--- src/rtl/regfile_pkg.sv ---
// regfile_pkg: shared constants and types for the BRISC register file.
// Optional macro REGFILE_ZERO_REG_EN hardwires register 0 to zero.
package regfile_pkg;
  localparam int REGFILE_DATA_W = 16;
  localparam int REGFILE_ADDR_W = 4;
`ifdef REGFILE_ZERO_REG_EN
  localparam bit ZERO_REG_EN = 1'b1;
`else
  localparam bit ZERO_REG_EN = 1'b0;
`endif
  typedef logic [REGFILE_ADDR_W-1:0] reg_addr_t;
  typedef logic [REGFILE_DATA_W-1:0] reg_data_t;
  function automatic int num_regs(input int addr_w);
    return 2 ** addr_w;
  endfunction
endpackage

--- src/rtl/regfile_scoreboard.sv ---
// regfile_scoreboard: per-register busy bits, hazard outputs and busy population count.
// Honours REGFILE_ZERO_REG_EN through regfile_pkg::ZERO_REG_EN (busy[0] stays 0).
module regfile_scoreboard
  import regfile_pkg::*;
#(
  parameter int ADDR_W = REGFILE_ADDR_W
) (
  input  logic              clk,
  input  logic              rst,
  input  logic [ADDR_W-1:0] rega_addr_i,
  input  logic [ADDR_W-1:0] regb_addr_i,
  input  logic              write_enable_i,
  input  logic [ADDR_W-1:0] write_addr_i,
  input  logic              issue_valid_i,
  input  logic [ADDR_W-1:0] issue_addr_i,
  output logic              rega_busy_o,
  output logic              regb_busy_o,
  output logic              issue_ready_o,
  output logic [ADDR_W:0]   busy_count_o
);
  localparam int N = num_regs(ADDR_W);
  logic [N-1:0]  busy_q, busy_d;
  logic [ADDR_W:0] count_q, count_d;
  logic hit_a, hit_b, hit_i, issue_acc, inc, dec;
  always_comb begin
    hit_a = write_enable_i && (write_addr_i == rega_addr_i);
    hit_b = write_enable_i && (write_addr_i == regb_addr_i);
    hit_i = write_enable_i && (write_addr_i == issue_addr_i);
    rega_busy_o = busy_q[rega_addr_i] && !hit_a;
    regb_busy_o = busy_q[regb_addr_i] && !hit_b;
    issue_ready_o = !busy_q[issue_addr_i] || hit_i;
    issue_acc = issue_valid_i && issue_ready_o;
    inc = issue_acc && !busy_q[issue_addr_i] && !(ZERO_REG_EN && (issue_addr_i == '0));
    // a same-cycle re-issue keeps the register owned, so its writeback is not a release
    dec = write_enable_i && busy_q[write_addr_i] && !(issue_acc && (issue_addr_i == write_addr_i));
    busy_d = busy_q;
    if (write_enable_i) busy_d[write_addr_i] = 1'b0;
    if (issue_acc) busy_d[issue_addr_i] = 1'b1;
    if (ZERO_REG_EN) busy_d[0] = 1'b0;
    count_d = count_q + (ADDR_W+1)'(inc) - (ADDR_W+1)'(dec);
  end
  always_ff @(posedge clk) begin
    busy_q  <= rst ? '0 : busy_d;
    count_q <= rst ? '0 : count_d;
  end
  assign busy_count_o = count_q;
endmodule

--- src/rtl/regfile_sb.sv ---
// regfile_sb: 2R/1W register file with write-to-read bypass and busy scoreboard.
// With REGFILE_ZERO_REG_EN defined, register 0 reads as zero and ignores writes.
module regfile_sb
  import regfile_pkg::*;
#(
  parameter int DATA_W = REGFILE_DATA_W,
  parameter int ADDR_W = REGFILE_ADDR_W
) (
  input  logic              clk,
  input  logic              rst,
  input  logic [ADDR_W-1:0] rega_addr,
  input  logic [ADDR_W-1:0] regb_addr,
  output logic [DATA_W-1:0] rega_data,
  output logic [DATA_W-1:0] regb_data,
  output logic              rega_busy,
  output logic              regb_busy,
  input  logic              write_enable,
  input  logic [ADDR_W-1:0] write_addr,
  input  logic [DATA_W-1:0] write_data,
  input  logic              issue_valid,
  input  logic [ADDR_W-1:0] issue_addr,
  output logic              issue_ready,
  output logic [ADDR_W:0]   busy_count
);
  localparam int N = num_regs(ADDR_W);
  logic [DATA_W-1:0] mem_q [N];
  logic wr_ok;
  assign wr_ok = write_enable && !(ZERO_REG_EN && (write_addr == '0));
  always_ff @(posedge clk) begin
    if (rst) begin
      for (int i = 0; i < N; i++) mem_q[i] <= '0;
    end else if (wr_ok) begin
      mem_q[write_addr] <= write_data;
    end
  end
  always_comb begin
    rega_data = (ZERO_REG_EN && (rega_addr == '0)) ? '0 :
                (write_enable && (write_addr == rega_addr)) ? write_data : mem_q[rega_addr];
    regb_data = (ZERO_REG_EN && (regb_addr == '0)) ? '0 :
                (write_enable && (write_addr == regb_addr)) ? write_data : mem_q[regb_addr];
  end
  regfile_scoreboard #(.ADDR_W(ADDR_W)) u_sb (
    .clk            (clk),
    .rst            (rst),
    .rega_addr_i    (rega_addr),
    .regb_addr_i    (regb_addr),
    .write_enable_i (write_enable),
    .write_addr_i   (write_addr),
    .issue_valid_i  (issue_valid),
    .issue_addr_i   (issue_addr),
    .rega_busy_o    (rega_busy),
    .regb_busy_o    (regb_busy),
    .issue_ready_o  (issue_ready),
    .busy_count_o   (busy_count)
  );
endmodule

--- config.mk ---
export PLATFORM = ihp-sg13g2
export DESIGN_NAME = regfile_sb
export DESIGN_NICKNAME = d
export VERILOG_FILES = /design/src/rtl/regfile_pkg.sv /design/src/rtl/regfile_scoreboard.sv /design/src/rtl/regfile_sb.sv
export SDC_FILE = /design/constraint.sdc
export NUM_CORES = 1
export LEC_CHECK = 0
export ABC_AREA = 1
export BUFFER_PORTS_ARGS = -buffer_cell sg13g2_buf_1
export CAP_MARGIN = 0
export CELL_PAD_IN_SITES_DETAIL_PLACEMENT = 1
export CELL_PAD_IN_SITES_GLOBAL_PLACEMENT = 1
export CORE_ASPECT_RATIO = 1.4
export CORE_MARGIN = 25
export CORE_UTILIZATION = 40
export CTS_CLUSTER_SIZE = 6
export DETAILED_ROUTE_END_ITERATION = 8
export PLACE_DENSITY_LB_ADDON = 0.3
export SETUP_SLACK_MARGIN = 0.1
export SYNTH_ARGS = -nofsm -noshare
export SYNTH_HDL_FRONTEND = slang
export SYNTH_SLANG_ARGS = --single-unit
--- constraint.sdc ---
create_clock -name clk -period 4.4 [get_ports clk]
set_clock_uncertainty 0.1 [all_clocks]
set_input_delay 0.88 -clock clk [delete_from_list [all_inputs] [get_ports clk]]
set_output_delay 0.88 -clock clk [all_outputs]
set_load 0.02 [all_outputs]
After elaboration in Yosys (flattened, before gate mapping)
Memory sizes are Yosys's and may differ from the RTL's.
Cells that the tools add are included.

word-level totals
  register bits = 21
  bits in latches = 0
  bits in writable memories = 256
  ROM bits = 0
  output and inout port bits = 40
  word-level logic and storage cells = 60
  memories kept = 1

memory list
  name   depth  width  read ports  clocked after Yosys merged registers in  wr ports  RTL line          source
  mem_q  16     16     2           0                                        16        regfile_sb.sv:26  logic [DATA_W-1:0] mem_q [N];

operators by class
  $add $sub $neg = 2
  multiply operators = 0
  divide/modulo/power cells = 0
  magnitude comparators = 6
  equality and inequality tests = 4
  shift-type cells = 0
  multiplexer cells = 24
  bitwise operators = 3
  reduce and logical (&&, ||, !) cells = 18

operators with widths
  kind                                                                                  count
  16-bit 2-to-1 mux                                                                     5
  4-bit by 5-bit < comparator with 1-bit output (second input constant)                 4
  16-bit bitwise AND                                                                    1
  1-bit binary-select mux with 4-bit select                                             4
  4-bit == test                                                                         4
  16-bit NOT                                                                            1
  16-bit OR                                                                             1
  16-bit OR reduction                                                                   1
  1-bit logical AND                                                                     12
  1-bit 2-to-1 mux                                                                      12
  1-bit demux with 4-bit select                                                         2
  4-bit by 1-bit greater-or-equal comparator with 1-bit output (second input constant)  2
  5-bit by 1-bit adder with 5-bit output                                                1
  5-bit by 1-bit subtractor with 5-bit output                                           1
  1-bit zero test                                                                       4
  4-bit 2-to-1 mux                                                                      1
  1-bit logical OR                                                                      1

Logic depth before layout (Yosys ltp)
Gate-level depths: netlist of run 1.

  word-level depth = 9
  depth in mapped cells = 17
  gate-level depth less buffers = 16

Hierarchy
Synthesis of run 1 repeated with hierarchy kept, for this count alone.

unflattened totals
  cells, all modules = 2662
  area, all modules = 34667.6 µm²

by module, submodules not included
  module              times used  cells each  area an instance (µm²)  seq. area each (µm²)
  regfile_sb          1           2343        31006.3                 12541.1
  regfile_scoreboard  1           319         3661.3                  1028.8

Least setup slack after synthesis of run 1
Ideal clock, no wire load.

  path kind = input to output
  start = in regb_addr[2]
  end = out regb_data[10]
  data arrival time = 1801 ps
  data required time = 3420 ps
  path slack = 1619 ps
  stages = 9
  buffers on the path = 4
  cells stage by stage = buf_1 -> inv_1 -> buf_2 -> buf_2 -> buf_1 -> o21ai_1 -> nand3_1 -> nand3_1 -> a22oi_1

between the ends
  cells in the longest elaborated chain, start to end = 3
  elaborated cells on any way between the ends = 4
  those cells by class = eq/ne (1); mux (1); reduce/logical (1); memory (1)

ends and longest elaborated chain
  item                                                        RTL line          source
  start, declared                                             regfile_sb.sv:12  input logic [ADDR_W-1:0] regb_addr,
  branches (longest 2 deep; another with memory 16 x 16 bit)  --
  16-bit 2-to-1 mux (*)                                       regfile_sb.sv:40  (write_enable && (write_addr == regb_addr)) ? write_data : mem_q[regb_addr];
  end, declared                                               regfile_sb.sv:14  output logic [DATA_W-1:0] regb_data,

Mark *: on every way between the ends.

Worst setup path after layout of run 1
  start = in rega_addr[2]
  end = out rega_data[6]

between the ends
  cells in the longest elaborated chain, start to end = 3
  elaborated cells on any way between the ends = 4
  those cells by class = eq/ne (1); mux (1); reduce/logical (1); memory (1)

ends and longest elaborated chain
  item                                                        RTL line          source
  start, declared                                             regfile_sb.sv:11  input logic [ADDR_W-1:0] rega_addr,
  branches (longest 2 deep; another with memory 16 x 16 bit)  --
  16-bit 2-to-1 mux (*)                                       regfile_sb.sv:38  (write_enable && (write_addr == rega_addr)) ? write_data : mem_q[rega_addr];
  end, declared                                               regfile_sb.sv:13  output logic [DATA_W-1:0] rega_data,

Marked as above.

==> impl_metrics.yaml, run 1 <==
sta:
  relSlewSlack_pct: 79.4
  worst_slew_pin_slew_ps: 517
  finalSetupViolations: 0
  fmax_mhz: 264
  post-route-period-util_pct: 86.2
  drv_fanout: 0
  tns_ps: 0
  hold_violations: 0
  slew_viol_final: 0
  setup_ws_ps: 608
  period_minus_slack_ps: 3790
  rsz0062_at_grt: "false"
floorplanning:
  fp.dieArea_um2: 108000
  die_h_um: 379
  core-area_um2: 76100
  taps: 0
  start_util_pct: 40.6
  die_w_um: 285
  num_io_pins: 76
  num_rows: 86
logic_synthesis:
  avgSynthCellArea_um2: 13.0
  synth_seq_cells: 277
  ys_types: 30
  syn_inst: 2385
  yosysTopAreaCellShare_pct: 43.9
  ys_seq_area_share_pct: 43.9
  synth.largest_area_cell: "dfrbpq_1"
  ys_top_cells_by_area: "dfrbpq_1, o21ai_1, a21oi_1"
  synth_warnings: 1
  synth_flop_cell: "dfrbpq_1"
  synth_area_um2: 30900
route:
  dr_wl_metal4_um: 7710
  dr_wl_metal3_um: 40600
  viasPerCell: 6.52
  wl_metal2_um: 50000
  drtPass1Iterations: 5
  wire_per_inst_um: 34.7
  drt_iter0_drc: 1450
  drc: 0
  vias: 18500
  antenna_left: 0
  wirelength_um: 98400
clocking:
  clk_latency_ps: 290
  cts_tree: "done"
  htreeDepth: 3
  cts_buffers: 56
  clkSinkCount: 277
  cts_setup_buffers: 0
  ctsHoldBuffers: 0
  cts.clk_slew.worst_paths_ps: 20
  cts-root-buf: "buf_16"
  cts_resized: 0
  clockBufferDepth: 3
status:
  run_status: "complete, no violations"
power:
  power_leakage_nw: 2370
  clkPwrFrac_pct: 40.8
  switchingPower_w: 0.00136
  p_int_w: 0.00548
  ir_worst_vdd_uv: 6750
  cellPowerDensity_nw_per_um2: 190
  p_comb_share_pct: 8.4
  power.total_w: 0.00685
  swShare_pct: 19.9
  seqPwrFrac_pct: 50.7
placed_design:
  dp_hpwl_um: 77600
  dp_cells: 2774
  portBuffers: 75
  dp_slack_ps: 712
  gp_congestion: 0.557
critical_path:
  path_class: "in2out"
  worstPathMaxFanout: 8
  crit_required_ps: 3420
  worst_setup_path_end_kind: "output pin"
  critPathLaunchType: "primary input"
  crit_arrival_ps: 2810
cells_and_area:
  utilization_pct: 47.4
  nets: 2868
  area_delta_synth_final_pct: 16.7
  diodes: 0
  final_cell_count_no_fill: 2833
  drive_gt1_share_pct: 3.07
global_route:
  grt_max_degree: 9
  antenna_found_initial: 0
  grtUsageTotal_pct: 11.8
  grt_pass1_vias: 18200
  grt_pass1_wl_um: 144000
  overflow: 0
worst_hold_path:
  hp-class: "reg2reg"
job:
  max-cap-violations: 0
[sequential cells by signal (all words and copies together), names as in the netlist]
name,flops
u_sb.busy_q,16
mem_q,256
u_sb.busy_count_o,5
[through the flow]
step / cell area, µm² / hold slack [ps]
6_report: 36100 / 216
5_1_grt: 36100 / 236
4_1_cts: 36100 / 220
3_5_place_dp: 33500 / 210
3_3_place_gp: 33500 / 200
2_1_floorplan: 32900 / 188
[synth_stat cells (4+ instances only)]
master	instances
nand3_1	232
dfrbpq_1	277
buf_1	202
o21ai_1	550
and3_1	4
nor3_2	5
inv_1	307
nor2_2	6
xnor2_1	4
buf_8	9
nor2_1	37
nor2b_1	4
a21oi_1	282
and2_1	23
buf_2	30
nand2_1	350
nand4_1	7
nand2_2	4
a22oi_1	32
[layout by cell type, fill, tap and decap left out]
cell type,n
and2_1,23
a22oi_1,32
tiehi,277
a221oi_1,2
nor3_2,5
xnor2_1,4
buf_1,352
buf_16,57
nor2_2,6
nor4_1,2
nand3_1,232
nand4_1,7
nor3_1,1
nand2_1,350
xor2_1,2
nor2b_2,3
nor2b_1,4
o21ai_1,550
dfrbpq_1,277
and3_1,4
nor2_1,37
a21oi_1,282
a21oi_2,1
inv_4,4
nand2b_2,1
nand2_2,4
inv_1,308
buf_2,6
[cell families after synthesis]
kind of cell / Yosys count / synth area share, %
buffers and inverters: 555 / 12.1
AOI/OAI and AO/OA: 867 / 25.7
and+or+nand+nor: 679 / 18.0
other: 1 / 0.0235
xor gates and xnor gates: 6 / 0.282
DFF: 277 / 43.9
[critical path: stages]
cell     delay (ps)
buf_1           260
inv_1           280
buf_1           230
buf_1           180
buf_1           170
a21oi_1         110
o21ai_1          60
nand3_1          40
nand3_1         210
and2_1          130
a22oi_1          90
buf_1           160
[layout make-up]
cell class,count,area [µm²]
Tie cell,277,2010
Clock inverter,2,16.3
Timing Repair Buffer,358,2610
Multi-Input combinational cell,1552,13600
Sequential cell,277,13600
Fill cell,5619,40100
Inverter,310,1700
Clock buffer,57,2590
[path summary, 6_finish.rpt]
path | startpoint | to | slack [ps] | depth (start not counted)
max | rega_addr[2] | rega_data[6] | 610 | 12
min | mem_q[6][10] | mem_q[6][10] | 220 | 2
min reg2reg | mem_q[6][10] | mem_q[6][10] | 220 | 2
max reg2reg | u_sb.busy_q[11] | u_sb.busy_q[12] | 2790 | 10
[power groups by stage]
| stage | sequential (W) | combinational [W] | clock (W) |
|---|---|---|---|
| 3_3_place_gp | 0.00350 | 0.000548 | 0 |
| 5_1_grt | 0.00348 | 0.000633 | 0.00289 |
| 6_report | 0.00348 | 0.000577 | 0.00280 |
| 3_5_place_dp | 0.00350 | 0.000562 | 0 |
| 2_1_floorplan | 0.00350 | 0.000356 | 0 |
| 4_1_cts | 0.00348 | 0.000566 | 0.00279 |
[layer usage]
metal   share of wire (%)  vias to the layer above  GRT usage (%)
Metal1                  -                     8751              -
Metal2                 51                     8834           30.4
Metal3                 41                      878           17.4
Metal4                7.8                        8          0.758
Metal5              0.068                        -              0
(Power assumes the default switching activity.)
==> run 2: changes to the inputs <==
Settings changed: BUFFER_PORTS_ARGS -buffer_cell sg13g2_buf_1 to -buffer_cell sg13g2_buf_2, CTS_CLUSTER_DIAMETER set to 60.
==> impl_metrics.yaml, run 2 (synthesis results as in run 1) <==
status:
  run_status: "complete, no violations"
floorplanning:
  core-area_um2: 76100
  num_io_pins: 76
  start_util_pct: 40.6
  num_rows: 86
  die_h_um: 379
  die_w_um: 285
  fp.dieArea_um2: 108000
  taps: 0
critical_path:
  path_class: "in2out"
  critPathSlowestCell: "buf_1"
  reg2reg_depth: 12
  endpoint: "regb_data[13]"
  crit_required_ps: 3420
  crit_chain: "buf_2 > buf_1 > buf_1 > buf_1 > buf_1 > buf_1 > buf_1 > buf_1 > a21oi_1 > o21ai_1 > nand3_1 > nand3_1 > and2_1 > a22oi_1 > buf_2"
  critPathMaxStageDelay_ps: 210
  worst_setup_path_end_kind: "output pin"
  path_depth: 15
  r2r_start: "u_sb.busy_q[14]"
  r2r_end: "u_sb.busy_count_o[3]"
  critPathLaunchType: "primary input"
  crit_start: "regb_addr[2]"
  worst-path-buf-inv: 9
  worstPathMaxFanout: 8
  crit_top_cell: "buf_1"
  rrSetupSlack_ps: 2840
  crit_arrival_ps: 2810
  crit_family: "buffers and inverters"
sta:
  tns_ps: 0
  finalSetupViolations: 0
  relSlewSlack_pct: 80.9
  rsz0062_at_grt: "false"
  setup_ws_ps: 611
  slew_viol_final: 0
  fmax_mhz: 264
  drv_fanout: 0
  period_minus_slack_ps: 3790
  hold_violations: 0
  post-route-period-util_pct: 86.1
  worst_slew_pin_slew_ps: 478
placed_design:
  dp_hpwl_um: 77800
  portBuffers: 75
  dp_cells: 2761
  dp_slack_ps: 686
  gp_congestion: 0.566
cells_and_area:
  utilization_pct: 47.5
  nets: 2856
  diodes: 0
  top_register: "mem_q"
  largest_reg_flops: 256
  fill_cells: 5658
  final_common_cell: "o21ai_1"
  final_cell_count_no_fill: 2824
  drive_gt1_share_pct: 5.63
  area_delta_synth_final_pct: 16.9
  layout_common_cells: "o21ai_1, nand2_1, inv_1, a21oi_1"
route:
  viasPerCell: 6.52
  drc: 0
  wire_per_inst_um: 34.9
  wirelength_um: 98600
  antenna_left: 0
  drt_iter0_drc: 1304
  vias: 18400
  drtPass1Iterations: 5
clocking:
  clockBufferDepth: 3
  cts_buffers: 57
  clkSinkCount: 277
  cts-root-buf: "buf_16"
  cts_setup_buffers: 0
  clk_latency_ps: 280
  ctsHoldBuffers: 0
  htreeDepth: 3
  cts_resized: 0
  cts_tree: "done"
  cts.clk_slew.worst_paths_ps: 20
power:
  power.total_w: 0.00684
  cellPowerDensity_nw_per_um2: 189
  ir_worst_vdd_uv: 4280
  power_leakage_nw: 2360
global_route:
  antenna_found_initial: 0
  overflow: 0
  grt_max_degree: 9
  grt_pass1_wl_um: 144000
  grt_pass1_vias: 18200
  grtUsageTotal_pct: 11.8
worst_hold_path:
  min_path_cells: 2
  hp-class: "reg2reg"
job:
  max-cap-violations: 0
## run 2: how the worst min path moves through the flow
stage | from | end
after floorplan | mem_q[14][11] | mem_q[14][11]
after global placement | mem_q[14][7] | mem_q[14][7]
after detailed placement | mem_q[14][5] | mem_q[14][5]
after CTS | mem_q[14][5] | mem_q[14][5]
after global routing | mem_q[14][6] | mem_q[14][6]
final | mem_q[6][10] | mem_q[6][10]
## run 2: report_power, final
| part | total (W) | internal, W | switching, W |
|---|---|---|---|
| Sequential | 0.00348 | 0.00346 | 0.0000161 |
| Clock | 0.00278 | 0.00189 | 0.000891 |
| Combinational | 0.000587 | 0.000151 | 0.000435 |
## run 2: final cells by class
type / count / area, µm² / area share (%)
Clock buffer: 57 / 2590 / 7.15
Clock inverter: 6 / 41.7 / 0.115
Inverter: 310 / 1700 / 4.71
Multi-Input combinational cell: 1552 / 13600 / 37.6
Sequential cell: 277 / 13600 / 37.5
Tie cell: 277 / 2010 / 5.56
Timing Repair Buffer: 345 / 2640 / 7.31
## run 2: tightest hold or removal path: stages, from the launching register on
cell and delay (ps):
dfrbpq_1 190, inv_1 40, o21ai_1 50
## run 2: stage by stage
stage	cell area, µm²	hold WS [ps]
2_1_floorplan	32900	188
4_1_cts	36100	216
5_1_grt	36100	231
6_report	36100	217
3_5_place_dp	33500	206
3_3_place_gp	33500	204
## run 2: per-layer routing
| layer | vias up | routed length [µm] | part of all wire (%) | track usage (%) |
|---|---|---|---|---|
| Metal1 | 8717 | - | - | - |
| Metal2 | 8892 | 51600 | 52 | 30.8 |
| Metal3 | 800 | 39700 | 40 | 16.7 |
| Metal4 | 10 | 7280 | 7.4 | 1.15 |
| Metal5 | - | 26 | 0.026 | 0 |
==> run 3: changes to the inputs <==
Settings changed: RECOVER_POWER set to 50.
==> impl_metrics.yaml, run 3 (synthesis results as in run 1) <==
status:
  run_status: "complete, no violations"
cells_and_area:
  diodes: 0
  drive_gt1_share_pct: 5.13
  utilization_pct: 47.4
  layout_common_cells: "o21ai_1, nand2_1, inv_1, a21oi_1"
  top_register: "mem_q"
  final_common_cell: "o21ai_1"
  nets: 2856
  largest_reg_flops: 256
  fill_cells: 5667
  area_delta_synth_final_pct: 16.7
sta:
  hold_violations: 0
  finalSetupViolations: 0
  worst_slew_pin_slew_ps: 456
  relSlewSlack_pct: 81.8
  slew_viol_final: 0
  drv_fanout: 0
  setup_ws_ps: 604
  fmax_mhz: 263
  tns_ps: 0
  rsz0062_at_grt: "false"
  period_minus_slack_ps: 3800
  post-route-period-util_pct: 86.3
clocking:
  clkSinkCount: 277
  ctsHoldBuffers: 0
  clockBufferDepth: 3
  cts_buffers: 57
  cts-root-buf: "buf_16"
  cts_resized: 0
  cts.clk_slew.worst_paths_ps: 20
  clk_latency_ps: 280
  cts_tree: "done"
  cts_setup_buffers: 0
  htreeDepth: 3
global_route:
  overflow: 0
  antenna_found_initial: 0
  grtUsageTotal_pct: 11.8
  grt_pass1_wl_um: 144000
  grt_pass1_vias: 18200
  grt_max_degree: 9
route:
  drtPass1Iterations: 5
  vias: 18400
  dr_wl_metal3_um: 39600
  top_layer: "Metal5"
  wire_per_inst_um: 34.9
  drt_iter0_drc: 1430
  drc: 0
  dr_wl_metal4_um: 8110
  wirelength_um: 98600
  antenna_left: 0
  viasPerCell: 6.50
  wl_metal2_um: 50800
critical_path:
  crit_required_ps: 3420
  crit_arrival_ps: 2820
  path_class: "in2out"
  r2r_start: "u_sb.busy_q[14]"
  crit_start: "regb_addr[2]"
  critPathLaunchType: "primary input"
  worstPathMaxFanout: 8
  worst_setup_path_end_kind: "output pin"
floorplanning:
  fp.dieArea_um2: 108000
  start_util_pct: 40.6
  die_w_um: 285
  die_h_um: 379
  taps: 0
  num_io_pins: 76
  core-area_um2: 76100
  num_rows: 86
placed_design:
  gp_congestion: 0.566
  portBuffers: 75
  dp_hpwl_um: 77800
  dp_slack_ps: 686
worst_hold_path:
  hp-class: "reg2reg"
  hold_start: "mem_q[6][10]"
power:
  cellPowerDensity_nw_per_um2: 190
  power.total_w: 0.00684
  ir_worst_vdd_uv: 4270
  power_leakage_nw: 2360
job:
  max-cap-violations: 0
run 3: changes by cell type in the layout (fill, tap and decap cells not counted):
cell,previous run,this run
buf_1,269,277
buf_2,76,68
nor3_1,1,6
nor3_2,5,0
inv_1,310,311
inv_4,4,3
run 3: layer usage:
metal | vias to the layer above | track usage, %
Metal5 | - | 0
Metal4 | 10 | 1.15
Metal3 | 910 | 16.7
Metal2 | 8716 | 30.8
Metal1 | 8717 | -
run 3: worst max-delay path: stages:
cell and delay [ps]:
buf_2 70, buf_1 130, buf_1 200, buf_1 220
buf_1 200, buf_1 190, buf_1 160, buf_1 170
a21oi_1 100, o21ai_1 60, nand3_1 100, nand3_1 70
and2_1 90, a22oi_1 60, buf_2 130
run 3: worst paths after layout:
kind | depth (start not counted) | slack [ps] | endpoint
setup / recovery | 15 | 600 | regb_data[13]
hold / removal | 2 | 220 | mem_q[6][10]
setup reg to reg | 12 | 2850 | u_sb.busy_count_o[3]
hold reg to reg | 2 | 220 | mem_q[6][10]
run 3: final cells by class:
class | instances | area [µm²] | area share [%]
multi-input combinational | 1552 | 13500 | 37.6
clock inverter | 6 | 41.7 | 0.116
clock buffer | 57 | 2590 | 7.17
timing repair buffer | 345 | 2630 | 7.28
tie | 277 | 2010 | 5.57
sequential | 277 | 13600 | 37.6
inverter | 310 | 1700 | 4.71
run 3: metrics by stage:
step                      hold slack, ps  std cells  instance area [µm²]
after global routing                 231       2824                36100
after floorplan                      188       2661                32900
after detailed placement             206       2761                33500
after CTS                            216       2824                36100
after global placement               204       2761                33500
final                                215       2824                36100
run 3: power breakdown:
group	switching (W)	internal, W	total (W)
Clock	0.000891	0.00189	0.00278
Combinational	0.000435	0.000150	0.000586
Sequential	0.0000160	0.00346	0.00348
Total	0.00134	0.00550	0.00684
